## src/rtl/counter_wrap_tracker_if.sv

```systemverilog
// Event stream from the wrap tracker to its consumer (valid/ready).
// Latency: none, this is wiring only.
// Backpressure: the consumer holds ev_ready low to stall the head event.
interface counter_wrap_tracker_if #(
    parameter int POS_W = 16
);
    logic             ev_valid;
    logic             ev_ready;
    logic [1:0]       ev_code;
    logic [POS_W-1:0] ev_pos;

    modport master (
        output ev_valid,
        output ev_code,
        output ev_pos,
        input  ev_ready
    );

    modport slave (
        input  ev_valid,
        input  ev_code,
        input  ev_pos,
        output ev_ready
    );
endinterface

```

## src/rtl/counter_wrap_tracker.sv

```systemverilog
// Tracks an up/down counter's qd, extends it to {hi, qd} across wraps, logs wrap/load/jump events.
// Latency: pos one cycle after qd is sampled; an event reaches an empty FIFO head in the same cycle.
// Backpressure: events queue in a FIFO_DEPTH FIFO; a push into a full FIFO without a pop is dropped and sets ev_overflow.
// Optional macro WRAP_TRACK_JUMP_CHECK_EN: illegal jumps push a JUMP event and set jump_err.
module counter_wrap_tracker #(
    parameter int WIDTH      = 8,
    parameter int HI_WIDTH   = 8,
    parameter int FIFO_DEPTH = 4
) (
    input  logic                      clk,
    input  logic                      clear,
    input  logic [WIDTH-1:0]          qd,
    input  logic                      load,
    input  logic                      up_down,
    output logic [WIDTH+HI_WIDTH-1:0] pos,
    counter_wrap_tracker_if.master    ev_if,
    output logic                      ev_overflow,
    output logic                      jump_err
);
    localparam int POS_W = WIDTH + HI_WIDTH;
    localparam int PTR_W = $clog2(FIFO_DEPTH);
    localparam int CNT_W = PTR_W + 1;

`ifdef WRAP_TRACK_JUMP_CHECK_EN
    localparam logic [1:0] EV_JUMP = 2'b00;
`endif
    localparam logic [1:0] EV_WRAP_UP = 2'b01;
    localparam logic [1:0] EV_WRAP_DN = 2'b10;
    localparam logic [1:0] EV_LOAD    = 2'b11;

    localparam logic [WIDTH-1:0] Q_ONES = '1;
    localparam logic [WIDTH-1:0] Q_ONE  = WIDTH'(1);

    typedef enum logic {S_PRIME, S_TRACK} state_t;

    typedef struct packed {
        logic [1:0]       code;
        logic [POS_W-1:0] pos;
    } ev_t;

    state_t                state_q, state_d;
    logic [WIDTH-1:0]      q_prev_q, q_prev_d;
    logic [HI_WIDTH-1:0]   hi_q, hi_d;
    logic                  load_dly_q, load_dly_d;
    logic                  ud_dly_q, ud_dly_d;
    logic                  ovf_q, ovf_d;
    logic [PTR_W-1:0]      wr_ptr_q, wr_ptr_d;
    logic [PTR_W-1:0]      rd_ptr_q, rd_ptr_d;
    logic [CNT_W-1:0]      cnt_q, cnt_d;
    ev_t                   mem_q [FIFO_DEPTH];
    ev_t                   mem_d [FIFO_DEPTH];

    logic [WIDTH-1:0]      delta;
    logic                  ev_push;
    logic                  ev_is_jump;
    ev_t                   ev_new;
    logic                  fifo_full;
    logic                  fifo_pop;
    logic                  push_ok;

    // FSM state register; clear returns to PRIME.
    always_ff @(posedge clk) begin
        if (clear) state_q <= S_PRIME;
        else       state_q <= state_d;
    end

    // Next state: PRIME lasts exactly one cycle, then tracking continues until clear.
    always_comb begin
        state_d = state_q;
        case (state_q)
            S_PRIME: state_d = S_TRACK;
            S_TRACK: state_d = S_TRACK;
            default: state_d = S_PRIME;
        endcase
    end

    // Classify each qd change and compute the tracker registers and any event to log.
    always_comb begin
        delta      = qd - q_prev_q;
        q_prev_d   = qd;
        hi_d       = hi_q;
        load_dly_d = load;
        ud_dly_d   = up_down;
        ev_push    = 1'b0;
        ev_is_jump = 1'b0;
        ev_new     = '0;
        case (state_q)
            S_PRIME: begin
                hi_d = '0;
            end
            default: begin
                if (load_dly_q) begin
                    ev_push     = 1'b1;
                    ev_new.code = EV_LOAD;
                end else if (delta == '0) begin
                    ev_push = 1'b0;
                end else if (delta == Q_ONE && ud_dly_q) begin
                    if (q_prev_q == Q_ONES && qd == '0) begin
                        hi_d        = hi_q + HI_WIDTH'(1);
                        ev_push     = 1'b1;
                        ev_new.code = EV_WRAP_UP;
                    end
                end else if (delta == Q_ONES && !ud_dly_q) begin
                    if (q_prev_q == '0 && qd == Q_ONES) begin
                        hi_d        = hi_q - HI_WIDTH'(1);
                        ev_push     = 1'b1;
                        ev_new.code = EV_WRAP_DN;
                    end
                end else begin
                    // Illegal jump: q_prev already resyncs to qd, hi is left alone.
                    ev_is_jump = 1'b1;
`ifdef WRAP_TRACK_JUMP_CHECK_EN
                    ev_push     = 1'b1;
                    ev_new.code = EV_JUMP;
`endif
                end
            end
        endcase
        ev_new.pos = {hi_d, qd};
    end

    // Event FIFO control: a pop frees a slot for a same-cycle push when full.
    always_comb begin
        fifo_full = (cnt_q == CNT_W'(FIFO_DEPTH));
        fifo_pop  = (cnt_q != '0) && ev_if.ev_ready;
        push_ok   = ev_push && (!fifo_full || fifo_pop);
        ovf_d     = ovf_q | (ev_push && fifo_full && !fifo_pop);
        wr_ptr_d  = push_ok  ? wr_ptr_q + PTR_W'(1) : wr_ptr_q;
        rd_ptr_d  = fifo_pop ? rd_ptr_q + PTR_W'(1) : rd_ptr_q;
        cnt_d     = cnt_q + CNT_W'(push_ok) - CNT_W'(fifo_pop);
        mem_d     = mem_q;
        if (push_ok) mem_d[wr_ptr_q] = ev_new;
    end

    // Datapath and FIFO registers; clear flushes everything and discards any in-flight handshake.
    always_ff @(posedge clk) begin
        if (clear) begin
            q_prev_q   <= '0;
            hi_q       <= '0;
            load_dly_q <= 1'b0;
            ud_dly_q   <= 1'b0;
            ovf_q      <= 1'b0;
            wr_ptr_q   <= '0;
            rd_ptr_q   <= '0;
            cnt_q      <= '0;
            mem_q      <= '{default: '0};
        end else begin
            q_prev_q   <= q_prev_d;
            hi_q       <= hi_d;
            load_dly_q <= load_dly_d;
            ud_dly_q   <= ud_dly_d;
            ovf_q      <= ovf_d;
            wr_ptr_q   <= wr_ptr_d;
            rd_ptr_q   <= rd_ptr_d;
            cnt_q      <= cnt_d;
            mem_q      <= mem_d;
        end
    end

`ifdef WRAP_TRACK_JUMP_CHECK_EN
    logic jump_err_q, jump_err_d;

    // Sticky illegal-jump flag.
    always_comb begin
        jump_err_d = jump_err_q | ev_is_jump;
    end

    // Jump flag register, cleared only by clear.
    always_ff @(posedge clk) begin
        if (clear) jump_err_q <= 1'b0;
        else       jump_err_q <= jump_err_d;
    end

    assign jump_err = jump_err_q;
`else
    logic unused_jump;
    assign unused_jump = ev_is_jump;
    assign jump_err    = 1'b0;
`endif

    // Outputs are driven straight from flops (head entry is a mux of FIFO registers).
    assign pos            = {hi_q, q_prev_q};
    assign ev_overflow    = ovf_q;
    assign ev_if.ev_valid = (cnt_q != '0);
    assign ev_if.ev_code  = mem_q[rd_ptr_q].code;
    assign ev_if.ev_pos   = mem_q[rd_ptr_q].pos;

endmodule

```

## src/flat_wrapper.sv

```systemverilog
// flat-port wrapper written by rule: the top's interface ports become plain ports
module counter_wrap_tracker_flat 
#(
    parameter int WIDTH      = 8,
    parameter int HI_WIDTH   = 8,
    parameter int FIFO_DEPTH = 4
)
  (clk, clear, qd, load, up_down, pos, ev_overflow, jump_err, ev_if_ev_valid, ev_if_ev_code, ev_if_ev_pos, ev_if_ev_ready);
  counter_wrap_tracker_if #(.POS_W(16)) ev_if_i ();
  input  logic clk;
  input  logic clear;
  input  logic [WIDTH-1:0] qd;
  input  logic load;
  input  logic up_down;
  output logic [WIDTH+HI_WIDTH-1:0] pos;
  output logic ev_overflow;
  output logic jump_err;
  output wire logic [$bits(ev_if_i.ev_valid)-1:0] ev_if_ev_valid;
  output wire logic [$bits(ev_if_i.ev_code)-1:0] ev_if_ev_code;
  output wire logic [$bits(ev_if_i.ev_pos)-1:0] ev_if_ev_pos;
  input wire logic [$bits(ev_if_i.ev_ready)-1:0] ev_if_ev_ready;
  assign ev_if_ev_valid = ev_if_i.ev_valid;
  assign ev_if_ev_code = ev_if_i.ev_code;
  assign ev_if_ev_pos = ev_if_i.ev_pos;
  assign ev_if_i.ev_ready = ev_if_ev_ready;
  counter_wrap_tracker #(.WIDTH(WIDTH), .HI_WIDTH(HI_WIDTH), .FIFO_DEPTH(FIFO_DEPTH)) u_core (.clk(clk), .clear(clear), .qd(qd), .load(load), .up_down(up_down), .pos(pos), .ev_if(ev_if_i), .ev_overflow(ev_overflow), .jump_err(jump_err));
endmodule
```

## config.mk

```make
export PLATFORM = ihp-sg13g2
export DESIGN_NAME = counter_wrap_tracker_flat
export DESIGN_NICKNAME = d
export VERILOG_FILES = /design/src/rtl/counter_wrap_tracker_if.sv /design/src/rtl/counter_wrap_tracker.sv /design/src/flat_wrapper.sv
export SDC_FILE = /design/constraint.sdc
export NUM_CORES = 1
export LEC_CHECK = 0
export ABC_AREA = 1
export BUFFER_PORTS_ARGS = -buffer_cell sg13g2_buf_2
export CORE_UTILIZATION = 29
export DETAILED_ROUTE_END_ITERATION = 7
export GPL_ROUTABILITY_DRIVEN = 0
export RECOVER_POWER = 50
export SYNTH_ARGS = -nofsm -noshare
export SYNTH_HDL_FRONTEND = slang
export SYNTH_SLANG_ARGS = --single-unit
```

## constraint.sdc

```tcl
create_clock -name clk -period 5.2 [get_ports clk]
set_clock_uncertainty 0.1 [all_clocks]
set_input_delay 1.3 -clock clk [delete_from_list [all_inputs] [get_ports clk]]
set_output_delay 1.3 -clock clk [all_outputs]
set_load 0.005 [all_outputs]
```

## ihp-sg13g2_excerpts/config.mk

```make
# Excerpt of ihp-sg13g2/config.mk
# The design's config.mk overrides what is set with ?=.
export DONT_USE_CELLS += \
sg13g2_lgcp_1 \
sg13g2_sighold \
sg13g2_slgcp_1 \
sg13g2_dfrbp_2
export MIN_ROUTING_LAYER    ?= Metal2
export MAX_ROUTING_LAYER    ?= Metal5
```

## ihp-sg13g2_excerpts/tech.lef

```lef
# Excerpt of ihp-sg13g2/lef/sg13g2_tech.lef
LAYER Metal2
  TYPE ROUTING ;
  DIRECTION VERTICAL ;
  PITCH 0.48 ;
  WIDTH 0.20 ;
END Metal2
LAYER Metal3
  TYPE ROUTING ;
  DIRECTION HORIZONTAL ;
  PITCH 0.42 ;
  WIDTH 0.20 ;
END Metal3
LAYER Metal4
  TYPE ROUTING ;
  DIRECTION VERTICAL ;
  PITCH 0.48 ;
  WIDTH 0.20 ;
END Metal4
LAYER Metal5
  TYPE ROUTING ;
  DIRECTION HORIZONTAL ;
  PITCH 0.42 ;
  WIDTH 0.20 ;
END Metal5
# Excerpt of ihp-sg13g2/lef/sg13g2_stdcell.lef
SITE CoreSite
  CLASS CORE ;
  SIZE 0.48 BY 3.78 ;
END CoreSite
```

## ihp-sg13g2_excerpts/setRC.tcl

```tcl
# Excerpt of ihp-sg13g2/setRC.tcl
# kohm/um and pF/um, for estimates until the routed wires are extracted.
set_layer_rc -layer Metal2 -resistance 2.53519E-03 -capacitance 1.69121E-04
set_layer_rc -layer Metal3 -resistance 1.54329E-03 -capacitance 1.82832E-04
set_layer_rc -layer Metal4 -resistance 6.31424E-04 -capacitance 1.66454E-04
set_layer_rc -layer Metal5 -resistance 6.84051E-04 -capacitance 8.57431E-05
set_wire_rc -signal -resistance 2.07259E-03 -capacitance 1.73072E-04
set_wire_rc -clock -resistance 2.48603E-03 -capacitance 1.44812E-04
```

## ihp-sg13g2_excerpts/cells.lib

```liberty
/* Parts of the Liberty data used for synthesis and timing (excerpt, values as in the source). It
   holds, for a selection of cell families, the type with the most total area after synthesis (run
   1). Some cells of the worst setup path after synthesis (run 1) are included. Delay tables are
   given for some arcs of that path, cut to the rows and columns near its slews and loads. Of an
   arc's conditions, only those that set its delay on the path are kept. Everything else is left
   out. */
/* ihp-sg13g2/lib/sg13g2_stdcell_typ_1p20V_25C.lib */
library (sg13g2_stdcell_typ_1p20V_25C) {
  delay_model : table_lookup;
  capacitive_load_unit (1,pf);
  leakage_power_unit : "1pW";
  time_unit : "1ns";
  voltage_unit : "1V";
  nom_temperature : 25;
  nom_voltage : 1.2;
  operating_conditions (sg13g2_stdcell_typ_1p20V_25C) {
    process : 1;
    temperature : 25;
    voltage : 1.2;
  }
  lu_table_template (TIMING_DELAY_7x7ds1) {
    variable_1 : input_net_transition;
    variable_2 : total_output_net_capacitance;
  }
  cell (sg13g2_a21oi_1) {
    area : 9.072;
    cell_leakage_power : 114.477;
    pin (Y) {
      direction : "output";
      function : "!((A1*A2)+B1)";
    }
    pin (A1) {
      direction : "input";
      capacitance : 0.00301392;
    }
    pin (A2) {
      direction : "input";
      capacitance : 0.00304949;
    }
    pin (B1) {
      direction : "input";
      capacitance : 0.00287829;
    }
  }
  cell (sg13g2_a21oi_2) {
    area : 14.5152;
    pin (Y) {
      direction : "output";
      function : "!((A1*A2)+B1)";
      timing () {
        related_pin : "B1";
        timing_sense : negative_unate;
        timing_type : combinational;
        when : "(A1 * !A2)";
        cell_rise (TIMING_DELAY_7x7ds1) {
          index_1 ("0.0186, 0.0966, 0.174");
          index_2 ("0.001, 0.0468");
          values ( \
            "0.0401992, 0.177198", \
            "0.0660543, 0.212434", \
            "0.0811689, 0.246335" \
          );
        }
      }
    }
    pin (A1) {
      direction : "input";
      capacitance : 0.00581304;
    }
    pin (A2) {
      direction : "input";
      capacitance : 0.00608028;
    }
    pin (B1) {
      direction : "input";
      capacitance : 0.00564011;
    }
  }
  cell (sg13g2_buf_16) {
    area : 45.36;
    pin (X) {
      direction : "output";
      function : "A";
      timing () {
        related_pin : "A";
        timing_sense : positive_unate;
        timing_type : combinational;
        cell_fall (TIMING_DELAY_7x7ds1) {
          index_1 ("0.0186, 0.0966, 0.174");
          index_2 ("0.001, 0.3744");
          values ( \
            "0.0631229, 0.12956", \
            "0.100157, 0.167888", \
            "0.124746, 0.194519" \
          );
        }
      }
    }
    pin (A) {
      direction : "input";
      capacitance : 0.0170499;
    }
  }
  cell (sg13g2_dfrbpq_1) {
    area : 48.9888;
    cell_leakage_power : 510.516;
    pin (Q) {
      direction : "output";
      function : "IQ";
    }
    pin (CLK) {
      direction : "input";
      capacitance : 0.00276968;
    }
    pin (D) {
      direction : "input";
      capacitance : 0.00141962;
    }
    pin (RESET_B) {
      direction : "input";
      capacitance : 0.00508666;
    }
    ff (IQ,IQN) {
      clear : "RESET_B'";
      clocked_on : "CLK";
      next_state : "D";
    }
  }
  cell (sg13g2_inv_4) {
    area : 10.8864;
    pin (Y) {
      direction : "output";
      function : "!(A)";
      timing () {
        related_pin : "A";
        timing_sense : negative_unate;
        timing_type : combinational;
        cell_fall (TIMING_DELAY_7x7ds1) {
          index_1 ("0.0966, 0.174, 0.3294");
          index_2 ("0.001, 0.0936, 0.156");
          values ( \
            "0.0319803, 0.117677, 0.155566", \
            "0.0399339, 0.151627, 0.196367", \
            "0.0498548, 0.202455, 0.260076" \
          );
        }
      }
    }
    pin (A) {
      direction : "input";
      capacitance : 0.0112211;
    }
  }
  cell (sg13g2_nand3_1) {
    area : 9.072;
    pin (Y) {
      direction : "output";
      function : "!(A*B*C)";
      timing () {
        related_pin : "A";
        timing_sense : negative_unate;
        timing_type : combinational;
        cell_rise (TIMING_DELAY_7x7ds1) {
          index_1 ("0.0186, 0.0966");
          index_2 ("0.001, 0.0234");
          values ( \
            "0.0256186, 0.0893872", \
            "0.0492942, 0.132368" \
          );
        }
      }
    }
    pin (A) {
      direction : "input";
      capacitance : 0.00287977;
    }
    pin (B) {
      direction : "input";
      capacitance : 0.00300949;
    }
    pin (C) {
      direction : "input";
      capacitance : 0.00297917;
    }
  }
  cell (sg13g2_nor2_1) {
    area : 7.2576;
    cell_leakage_power : 82.9235;
    pin (Y) {
      direction : "output";
      function : "!(A+B)";
    }
    pin (A) {
      direction : "input";
      capacitance : 0.00304068;
    }
    pin (B) {
      direction : "input";
      capacitance : 0.00291906;
    }
  }
  cell (sg13g2_nor2_2) {
    area : 10.8864;
    pin (Y) {
      direction : "output";
      function : "!(A+B)";
      timing () {
        related_pin : "B";
        timing_sense : negative_unate;
        timing_type : combinational;
        cell_rise (TIMING_DELAY_7x7ds1) {
          index_1 ("0.0186, 0.0966");
          index_2 ("0.001, 0.0234");
          values ( \
            "0.0310609, 0.0993172", \
            "0.0515849, 0.133242" \
          );
        }
      }
    }
    pin (A) {
      direction : "input";
      capacitance : 0.00580332;
    }
    pin (B) {
      direction : "input";
      capacitance : 0.00560432;
    }
  }
  cell (sg13g2_xnor2_1) {
    area : 14.5152;
    pin (Y) {
      direction : "output";
      function : "!(A^B)";
      timing () {
        related_pin : "B";
        timing_sense : non_unate;
        timing_type : combinational;
        cell_rise (TIMING_DELAY_7x7ds1) {
          index_1 ("0.0186, 0.0966, 0.174");
          index_2 ("0.001, 0.0234");
          values ( \
            "0.04714, 0.18021", \
            "0.0754391, 0.216223", \
            "0.0931871, 0.250497" \
          );
        }
      }
    }
    pin (A) {
      direction : "input";
      capacitance : 0.00562179;
    }
    pin (B) {
      direction : "input";
      capacitance : 0.00508831;
    }
  }
}
```

Use of the excerpt's cells after synthesis (run 1).
Instances and area: dfrbpq_1 (number 99, area 4849.9 um^2); nor2_1 (number 122, area 885.4 um^2); a21oi_1 (number 71, area 644.1 um^2); nand3_1 (number 33, area 299.4 um^2); a21oi_2 (number 10, area 145.2 um^2); nor2_2 (number 11, area 119.8 um^2); xnor2_1 (number 5, area 72.6 um^2); buf_16 (number 1, area 45.4 um^2); inv_4 (number 2, area 21.8 um^2); types not in the excerpt (23) (number 334, area 2880.6 um^2); total (number 688, area 9964.0 um^2).

Cell delays on the worst setup path before layout (run 1). Ideal clock, no wire load.

Path type: input -> register. Input arrival: 1.3000 ns.

Arc by arc: nor2_2 (pins A to Y, transitions fall to rise, slew at the input 0.0000 ns, fanout 5, load 0.0177 pF, cell delay 0.0824 ns); nand2_2 (pins A to Y, transitions rise to fall, slew at the input 0.0904 ns, fanout 2, load 0.0059 pF, cell delay 0.0598 ns); nand3_1 (pins A to Y, transitions fall to rise, slew at the input 0.0431 ns, fanout 2, load 0.0080 pF, cell delay 0.0548 ns); nand2_2 (pins A to Y, transitions rise to fall, slew at the input 0.0625 ns, fanout 2, load 0.0106 pF, cell delay 0.0629 ns); nand2_2 (pins A to Y, transitions fall to rise, slew at the input 0.0507 ns, fanout 1, load 0.0057 pF, cell delay 0.0359 ns); nand2_2 (pins A to Y, transitions rise to fall, slew at the input 0.0317 ns, fanout 2, load 0.0106 pF, cell delay 0.0530 ns); nand2_2 (pins A to Y, transitions fall to rise, slew at the input 0.0457 ns, fanout 1, load 0.0057 pF, cell delay 0.0345 ns); nand2_2 (pins A to Y, transitions rise to fall, slew at the input 0.0328 ns, fanout 2, load 0.0106 pF, cell delay 0.0534 ns); xnor2_1 (pins B to Y, transitions fall to rise, slew at the input 0.0458 ns, fanout 2, load 0.0082 pF, cell delay 0.1007 ns); nand2_2 (pins B to Y, transitions rise to fall, slew at the input 0.1044 ns, fanout 1, load 0.0055 pF, cell delay 0.0700 ns); a21oi_2 (pins B1 to Y, transitions fall to rise, slew at the input 0.0399 ns, fanout 6, load 0.0187 pF, cell delay 0.1011 ns); nand4_1 (pins C to Y, transitions rise to fall, slew at the input 0.1057 ns, fanout 1, load 0.0055 pF, cell delay 0.1437 ns); nand2_2 (pins A to Y, transitions fall to rise, slew at the input 0.1030 ns, fanout 4, load 0.0146 pF, cell delay 0.0672 ns); nand2_2 (pins A to Y, transitions rise to fall, slew at the input 0.0599 ns, fanout 6, load 0.0222 pF, cell delay 0.0905 ns); nor3_2 (pins C to Y, transitions fall to rise, slew at the input 0.0819 ns, fanout 3, load 0.0288 pF, cell delay 0.1941 ns); inv_4 (pins A to Y, transitions rise to fall, slew at the input 0.2169 ns, fanout 7, load 0.0338 pF, cell delay 0.0863 ns); buf_16 (pins A to X, transitions fall to fall, slew at the input 0.0637 ns, fanout 10, load 0.0566 pF, cell delay 0.0945 ns); nor2_2 (pins B to Y, transitions fall to rise, slew at the input 0.0279 ns, fanout 1, load 0.0057 pF, cell delay 0.0483 ns); nor3_2 (pins C to Y, transitions rise to fall, slew at the input 0.0433 ns, fanout 1, load 0.0014 pF, cell delay 0.0293 ns).

Data arrival time: 2.7624 ns. Required time: 4.9699 ns. Path slack: 2.2075 ns.

==> qor.yml, run 1 <==
status: "finished with violations"
violations: "fanout limit"
synth_comb_area_leader: "simple AND/OR/NAND/NOR gates"
p_int_w: 0.00160
worst-r2r-cell-count: 20
critPathKind: "in -> reg"
firstDrtPassIters: 4
coreArea_mm2: 0.0335
worst_setup_path_start_kind: "input port"
synth.distinct_cells: 32
yosysSeqAreaShare_pct: 48.7
cts.sinks: 99
arrival_ns: 4.04
rsz0062_at_grt: "false"
dp_hpwl_mm: 16.6
min_delay_path_depth: 2
die_x_um: 220
hold_class: "reg -> reg"
reg2reg_from: "u_core.q_prev_q[0]"
n_tap_cell: 0
yosys-mux-area-fraction_pct: 0
synth_xor_area_share_pct: 1.17
clockBufferDepth: 2
worst_pin_slew_ns: 0.457
power.density_mw_per_mm2: 168
viasPerCell: 5.51
holdBufCountCts: 0
drtAntennaViolNets: 0
grt_pass1_wl_mm: 32.2
numCtsBuffers: 17
rrSetupSlack_ns: 2.09
critical-path-top-delay-family: "simple AND/OR/NAND/NOR gates"
synth.most_common_cell: "nor2_1"
drv_slew: 0
overflow: 0
synthesis.instances: 688
num_antenna_cells: 0
final_cells: 875
ctsHtreeMaxLevel: 4
power_frac_clock_pct: 35.5
post-route-util_pct: 35.1
yosys.area_share.simple_pct: 28.6
crit_required_ns: 5.27
port_buffers: 48
p_leak_nw: 1390
cts_tree: "built"
crit_slowest_cell: "nand2_1"
clock_latency_ns: 0.30
irDropWorstVdd_uv: 6550
finalCriticalPeriod_ns: 3.98
die_y_um: 220
cap_violations: 0
tns_ns: 0
cpPeakStageDelay_ns: 0.27
ctsRootBufferMaster: "buf_8"
antenna_found_initial: 0
post-cts-setup-buffer-count: 0
wire_per_inst_um: 23.5
avgSynthCellArea_um2: 14.5
grt_max_degree: 17
nets: 877
design_area_mm2: 0.0118
dp.cells: 845
drive_gt1_share_pct: 8.80
setup_viol: 0
synthTopCellsByCount: "122 x nor2_1, 99 x dfrbpq_1, 88 x nand2_1"
crit_top_cell: "nand2_1"
drcViolationCount: 0
io_pins: 50
start_util_pct: 29.7
synth_area_leaders: "dfrbpq_1 49%, nor2_1 8.9%, a21oi_1 6.5%, nand2_1 6.4%, inv_1 3.4%"
syn_to_final_growth_pct: 18.1
yosysTopAreaCell: "dfrbpq_1"
wirelength_mm: 20.5
critPathBufInv: 2
synth_compound_area_share_pct: 13.4
fmax_mhz: 251
grt_pass1_vias: 4938
clk_pin_slew_ns: 0.03
hold_path.startpoint: "u_core.ev_overflow"
holdPathEnd: "u_core.ev_overflow"
crit_chain: "buf_1 -> nor2_1 -> nand2_2 -> nand3_1 -> nand2_1 -> nand2_2 -> nand2_1 -> nand2_2 -> nand2_1 -> xnor2_1 -> nand2_2 -> a21oi_1 -> nand4_1 -> nand2_1 -> nand2_1 -> nor2_2 -> nand2_1 -> nand2_1 -> buf_1 -> a21oi_2"
place_area_mm2: 0.0110
p_sw_share_pct: 19.2
num_rows: 48
critPathCaptureType: "flop"
vias: 4823
drtIter0Drc: 186
ys.flop_type: "dfrbpq_1"
syn_area_mm2: 0.00996
grt_usage_pct: 5.78
hold_viol: 0
combPwrFrac_pct: 10.0
fanout_violations: 1
p_sw_w: 0.000379
yosysTopAreaCellShare_pct: 48.7
synth_seq_cells: 99
cts.repair.resized: 0
yosys_warnings: 1
seq_power_share_pct: 54.5
fp.dieArea_mm2: 0.0486
critPathMaxFanout: 7
rr_endpoint: "u_core.mem_q[1]"
relSlewSlack_pct: 81.8
fin_crit_sh_pct: 76.5
==> worst max-delay path by stage <==
stage	end	start	depth (start not counted)	slack [ns]
finish	u_core.mem_q[1]	qd[0]	20	1.22
global route	u_core.mem_q[4]	qd[0]	20	0.90
CTS	u_core.mem_q[36]	qd[0]	20	1.67
detailed placement	u_core.mem_q[36]	qd[0]	20	1.37
global placement	u_core.mem_q[37]	qd[0]	19	1.46
floorplan	u_core.mem_q[23]	qd[0]	19	2.21
==> placed cells by master, fill, tap and decap left out, types with 2 or more instances in the layout <==
cell type | netlist | routed
a21o_1 | 3 | 3
a21oi_1 | 71 | 72
a21oi_2 | 10 | 9
a22oi_1 | 18 | 18
and2_1 | 2 | 2
buf_1 | 23 | 79
buf_16 | 1 | 16
buf_2 | 4 | 15
dfrbpq_1 | 99 | 99
inv_1 | 62 | 75
inv_2 | 5 | 5
inv_4 | 2 | 2
nand2_1 | 88 | 95
nand2_2 | 13 | 6
nand2b_1 | 7 | 7
nand3_1 | 33 | 33
nand4_1 | 6 | 6
nor2_1 | 122 | 123
nor2_2 | 11 | 10
nor2b_1 | 14 | 14
nor3_1 | 24 | 24
nor3_2 | 12 | 12
nor4_1 | 5 | 5
o21ai_1 | 34 | 34
tiehi | 1 | 99
xnor2_1 | 5 | 5
xor2_1 | 3 | 3
==> worst min-delay path: cells and delay by family, from the launching register on <==
kind	cells	cell delay, ns
buffers and inverters	1	0.03
AOI/OAI and AO/OA	1	0.06
DFF	1	0.18
==> metal layers <==
metal | wire length, um | share of wire (%) | track usage, % | up-vias
Metal4 | 334 | 1.6 | 0 | 2
Metal3 | 9630 | 47 | 9.70 | 80
Metal1 | - | - | - | 2586
Metal2 | 10600 | 51 | 13.8 | 2155
Metal5 | 10 | 0.049 | 0 | -
==> state kept, by name, indices dropped and copies added, names as in the netlist, 2 cells and up <==
name and cells:
u_core.rd_ptr_q 2, u_core.mem_q 72, u_core.hi_q 8, u_core.cnt_q 3
u_core.wr_ptr_q 2, u_core.q_prev_q 8
==> power by group through the flow <==
stage / clock network [W] / logic [W] / registers (W)
finish: 0.000703 / 0.000199 / 0.00108
global route: 0.000744 / 0.000226 / 0.00108
detailed placement: 0 / 0.000206 / 0.00109
CTS: 0.000715 / 0.000207 / 0.00108
global placement: 0 / 0.000205 / 0.00109
floorplan: 0 / 0.000136 / 0.00108
==> stage by stage <==
stage                     worst slack, ns  total power (W)  hold WS (ns)
after floorplan                      2.21          0.00122         0.180
after global placement               1.46          0.00130         0.192
after detailed placement             1.37          0.00130         0.197
after CTS                            1.67          0.00200         0.208
after global routing                0.900          0.00205         0.220
final                                1.22          0.00198         0.202
==> layout make-up <==
| type | instances | area [um^2] |
|---|---|---|
| sequential | 99 | 4850 |
| clock inverter | 13 | 70.8 |
| inverter | 69 | 396 |
| fill | 2256 | 21800 |
| timing repair buffer | 94 | 709 |
| tie | 100 | 726 |
| clock buffer | 17 | 749 |
| multi-input combinational | 483 | 4270 |
==> cell families after synthesis <==
kind of cell | after synthesis
flip-flops | 99
AO/OA/AOI/OAI | 136
other | 2
buffers and inverters | 104
XOR/XNOR | 8
AND/OR/NAND/NOR | 339
(Power assumes the default switching activity.)
==> run 2: changes to the inputs <==
==> constraint.sdc (replaced) <==
create_clock -name clk -period 4.1 [get_ports clk]
set_clock_uncertainty 0.1 [all_clocks]
set_input_delay 1.025 -clock clk [delete_from_list [all_inputs] [get_ports clk]]
set_output_delay 1.025 -clock clk [all_outputs]
set_load 0.005 [all_outputs]
==> run 2 against run 1 <==
  * The run still ends with fanout limit unresolved
  * Clock-buffer cell count unchanged
  * First-iteration DRC count up 25%
  * Global-route usage grew 0.16 points
  * Critical path type unchanged
  * Critical endpoint is now u_core.mem_q[68]
  * Largest cell class unchanged
==> qor.yml, run 2 (same netlist as run 1, synthesis figures left out) <==
drcViolationCount: 0
cts.sinks: 99
rr_endpoint: "u_core.mem_q[68]"
worst_pin_slew_ns: 0.331
num_rows: 48
status: "finished with violations"
critPathKind: "in -> reg"
rrSetupSlack_ns: 1.20
drive_gt1_share_pct: 8.68
start_util_pct: 29.7
irDropWorstVdd_uv: 2650
holdPathEnd: "u_core.ev_overflow"
clockBufferDepth: 2
grt_pass1_vias: 4997
wire_per_inst_um: 23.7
fin_crit_sh_pct: 84.7
drv_slew: 0
grt_usage_pct: 5.94
nets: 878
holdBufCountCts: 0
fmax_mhz: 288
die_x_um: 220
tns_ns: 0
vias: 4898
cpPeakStageDelay_ns: 0.26
coreArea_mm2: 0.0335
hold_viol: 0
worst_setup_path_start_kind: "input port"
reg2reg_from: "u_core.q_prev_q[0]"
p_leak_nw: 1390
io_pins: 50
overflow: 0
largest_reg_flops: 72
crit_slowest_cell: "nor2b_1"
grt_pass1_wl_mm: 32.7
post-cts-setup-buffer-count: 0
die_y_um: 220
power.density_mw_per_mm2: 214
ctsHtreeMaxLevel: 4
drtAntennaViolNets: 0
syn_to_final_growth_pct: 18.2
fanout_violations: 1
cts_tree: "built"
critPathCaptureType: "flop"
violations: "fanout limit"
worst-r2r-cell-count: 20
antenna_found_initial: 0
relSlewSlack_pct: 86.8
finalCriticalPeriod_ns: 3.47
crit_chain: "buf_1 -> xnor2_1 -> nand3_1 -> nand2_1 -> nand2_2 -> nand2_1 -> nand2_2 -> nand2_1 -> xnor2_1 -> nand2_2 -> a21oi_1 -> nand4_1 -> nand2_1 -> nand2_1 -> nor2b_1 -> buf_1 -> buf_1 -> nand3_1 -> a21oi_1"
clk_pin_slew_ns: 0.03
post-route-util_pct: 35.1
dp_hpwl_mm: 17.0
critical-path-top-delay-family: "simple AND/OR/NAND/NOR gates"
hold_class: "reg -> reg"
wirelength_mm: 20.8
ctsRootBufferMaster: "buf_8"
viasPerCell: 5.59
critPathMaxFanout: 8
hold_path.startpoint: "u_core.ev_overflow"
layout_common_cells: "122 x nor2_1, 99 x dfrbpq_1, 99 x tiehi"
layout_commonest_cell: "nor2_1"
clock_latency_ns: 0.30
critPathBufInv: 3
min_delay_path_depth: 2
num_antenna_cells: 0
rsz0062_at_grt: "false"
n_tap_cell: 0
crit_required_ns: 4.18
setup_viol: 0
firstDrtPassIters: 4
cap_violations: 0
fp.dieArea_mm2: 0.0486
arrival_ns: 3.55
drtIter0Drc: 232
numCtsBuffers: 17
largest-register: "u_core.mem_q"
grt_max_degree: 17
crit_top_cell: "nand2_1"
port_buffers: 48
largestRegisters: "u_core.mem_q: 72 flops, u_core.hi_q: 8 flops, u_core.q_prev_q: 8 flops"
cts.repair.resized: 0
## run 2: cell count changes in the layout (fill, tap and decap cells not counted), sizes merged
cell,previous run,this run
buf,111,112
## run 2: cell type report
class	count	area, um^2
Fill cell	2252	21800
Sequential cell	99	4850
Multi-Input combinational cell	483	4270
Clock buffer	17	749
Tie cell	100	726
Timing Repair Buffer	95	711
Inverter	69	396
Clock inverter	13	70.8
## run 2: worst max-delay path by stage
stage / from / to / slack (ns) / depth (start not counted)
6_report: qd[2] / u_core.mem_q[68] / 0.63 / 19
5_1_grt: qd[2] / u_core.mem_q[68] / 0.39 / 19
4_1_cts: qd[0] / u_core.mem_q[68] / 0.99 / 20
3_5_place_dp: qd[0] / u_core.mem_q[68] / 0.67 / 20
3_3_place_gp: qd[0] / u_core.mem_q[68] / 0.72 / 20
2_1_floorplan: qd[0] / u_core.mem_q[23] / 1.38 / 19
## run 2: worst reg2reg max path: stages, from the launching register on
cell and delay [ns]:
dfrbpq_1 0.21, inv_2 0.04, nor2_2 0.11, nand2_2 0.07, nand3_1 0.06, nand2_1 0.09, nand2_2 0.04, nand2_1 0.08
nand2_2 0.04, nand2_1 0.09, xnor2_1 0.13, nand2_2 0.07, a21oi_1 0.20, nand4_1 0.18, nand2_1 0.12, nand2_1 0.20
nor2b_1 0.26, buf_1 0.25, buf_1 0.22, nand3_1 0.13, a21oi_1 0.08
## run 2: report_power, final
part	total, W	internal [W]	switching [W]
clock	0.000896	0.000594	0.000301
combinational	0.000250	0.0000835	0.000167
sequential	0.00137	0.00135	0.0000190
## run 2: routing by layer
layer,track usage (%),wire [um],share of wire (%),vias to the layer above
Metal1,-,-,-,2584
Metal2,14.5,10500,51,2219
Metal3,9.75,9680,47,93
Metal4,0,587,2.8,2
Metal5,0,12,0.058,-
## run 2: metrics by stage
stage,cell area [um^2],instances,total power [W],hold slack [ns],setup WS [ns]
floorplan,10700,786,0.00155,0.180,1.38
global placement,11000,846,0.00164,0.191,0.723
detailed placement,11000,846,0.00164,0.191,0.674
CTS,11900,876,0.00255,0.200,0.993
global route,11800,876,0.00260,0.219,0.389
finish,11800,876,0.00252,0.192,0.627
==> run 3: changes to the inputs <==
==> constraint.sdc (replaced) <==
create_clock -name clk -period 3.1 [get_ports clk]
set_clock_uncertainty 0.1 [all_clocks]
set_input_delay 0.775 -clock clk [delete_from_list [all_inputs] [get_ports clk]]
set_output_delay 0.775 -clock clk [all_outputs]
set_load 0.005 [all_outputs]
==> run 3 against run 2 <==
  * Critical path type unchanged
  * Hold slack better by 0.0090 ns
  * Register-to-register slack worse by 0.57 ns
  * Sequential share of layout area is 0.29 points lower
  * Clock power is 32% higher
  * Core utilization is 0.25 points higher
  * Largest power group unchanged
  * Via count is 0.61% lower
  * Sequential cell count stayed put
  * Setup slack worse by 0.32 ns
  * Total power is 32% higher
  * First-iteration DRC count is 3.9% lower
  * The run still ends with fanout limit unresolved
  * Critical path depth is 1 higher
  * Clock-buffer cell count stayed put
==> qor.yml, run 3 (same netlist as run 1, synthesis figures left out) <==
relSlewSlack_pct: 88.1
fin_crit_sh_pct: 90.0
rsz0062_at_grt: "false"
overflow: 0
worst_setup_path_start_kind: "input port"
clockBufferDepth: 2
post-route-util_pct: 35.4
hold_class: "reg -> reg"
numCtsBuffers: 17
hold_viol: 0
die_y_um: 220
io_pins: 50
p_sw_w: 0.000640
wire_per_inst_um: 23.1
post-cts-setup-buffer-count: 0
grt_pass1_wl_mm: 31.6
fp.dieArea_mm2: 0.0486
drtIter0Drc: 223
firstDrtPassIters: 5
violations: "fanout limit"
tns_ns: 0
largestRegisters: "u_core.mem_q: 72 flops, u_core.hi_q: 8 flops, u_core.q_prev_q: 8 flops"
dp_hpwl_mm: 16.2
num_antenna_cells: 0
crit_required_ns: 3.17
status: "finished with violations"
drv_slew: 0
grt_max_degree: 17
n_tap_cell: 0
wirelength_mm: 20.3
port_buffers: 48
cts_tree: "built"
critPathCaptureType: "flop"
power_frac_clock_pct: 35.4
p_leak_nw: 1390
combPwrFrac_pct: 10.1
finalCriticalPeriod_ns: 2.79
die_x_um: 220
drive_gt1_share_pct: 10.1
ctsHtreeMaxLevel: 4
dp.cells: 851
clock_latency_ns: 0.30
largest_reg_flops: 72
critPathMaxFanout: 8
seq_power_share_pct: 54.5
irDropWorstVdd_uv: 5010
p_sw_share_pct: 19.2
critPathKind: "in -> reg"
worst_pin_slew_ns: 0.298
viasPerCell: 5.53
cts.sinks: 99
syn_to_final_growth_pct: 19.0
finalPower_w: 0.00333
cts.repair.resized: 0
fanout_violations: 1
setup_viol: 0
start_util_pct: 29.7
layout_commonest_cell: "nor2_1"
cap_violations: 0
grt_pass1_vias: 4913
fmax_mhz: 359
ctsRootBufferMaster: "buf_8"
num_rows: 48
arrival_ns: 2.86
vias: 4868
layout_common_cells: "123 x nor2_1, 99 x dfrbpq_1, 99 x tiehi"
drcViolationCount: 0
design_area_mm2: 0.0119
nets: 883
drtAntennaViolNets: 0
clk_pin_slew_ns: 0.03
final_cells: 881
antenna_found_initial: 0
p_int_w: 0.00269
place_area_mm2: 0.0111
coreArea_mm2: 0.0335
holdBufCountCts: 0
power.density_mw_per_mm2: 281
largest-register: "u_core.mem_q"
grt_usage_pct: 5.71
==> run 3: cell types whose count changed in the layout (fill, tap and decap cells not counted), sizes merged <==
cell / delta
buf: +5
==> run 3: area by class of cell <==
cell class,instances,area (um^2)
Timing Repair Buffer,100,789
Fill cell,2216,21700
Sequential cell,99,4850
Multi-Input combinational cell,483,4280
Clock inverter,13,70.8
Tie cell,100,726
Clock buffer,17,749
Inverter,69,396
==> run 3: critical path, cell delays in order <==
cell and delay, ns:
buf_2 0.08, nor2_2 0.15, nand2_1 0.10, nand3_1 0.07
nand2_2 0.06, nand2_1 0.05, nand2_2 0.06, nand2_1 0.05
nand2_2 0.06, xnor2_1 0.11, nand2_2 0.08, a21oi_2 0.12
nand4_1 0.18, nand2_2 0.09, nand2_1 0.16, nor2b_1 0.14
buf_2 0.17, buf_1 0.19, o21ai_1 0.10, a21oi_1 0.08
==> run 3: path summary, 6_finish.rpt <==
kind | start | endpoint | slack [ns] | cells after the start
setup / recovery | qd[0] | u_core.mem_q[69] | 0.31 | 20
hold / removal | u_core.ev_overflow | u_core.ev_overflow | 0.20 | 2
setup reg to reg | u_core.q_prev_q[0] | u_core.mem_q[69] | 0.63 | 20
hold reg to reg | u_core.ev_overflow | u_core.ev_overflow | 0.20 | 2
==> run 3: power groups by stage <==
stage	clock network (W)	registers, W	logic [W]
detailed placement	0	0.00183	0.000347
finish	0.00118	0.00181	0.000336
floorplan	0	0.00182	0.000228
CTS	0.00120	0.00181	0.000349
global placement	0	0.00183	0.000346
global route	0.00124	0.00182	0.000379
==> run 3: metal layers <==
layer,global-route usage [%],wire (um)
Metal3,9.58,9500
Metal4,0.0725,736
Metal2,13.6,10100
Metal5,0,3
==> run 3: through the flow <==
stage	setup WS, ns	hold slack, ns
floorplan	0.633	0.180
global placement	0.196	0.191
detailed placement	0.138	0.198
CTS	0.448	0.207
global route	0.142	0.215
finish	0.311	0.201
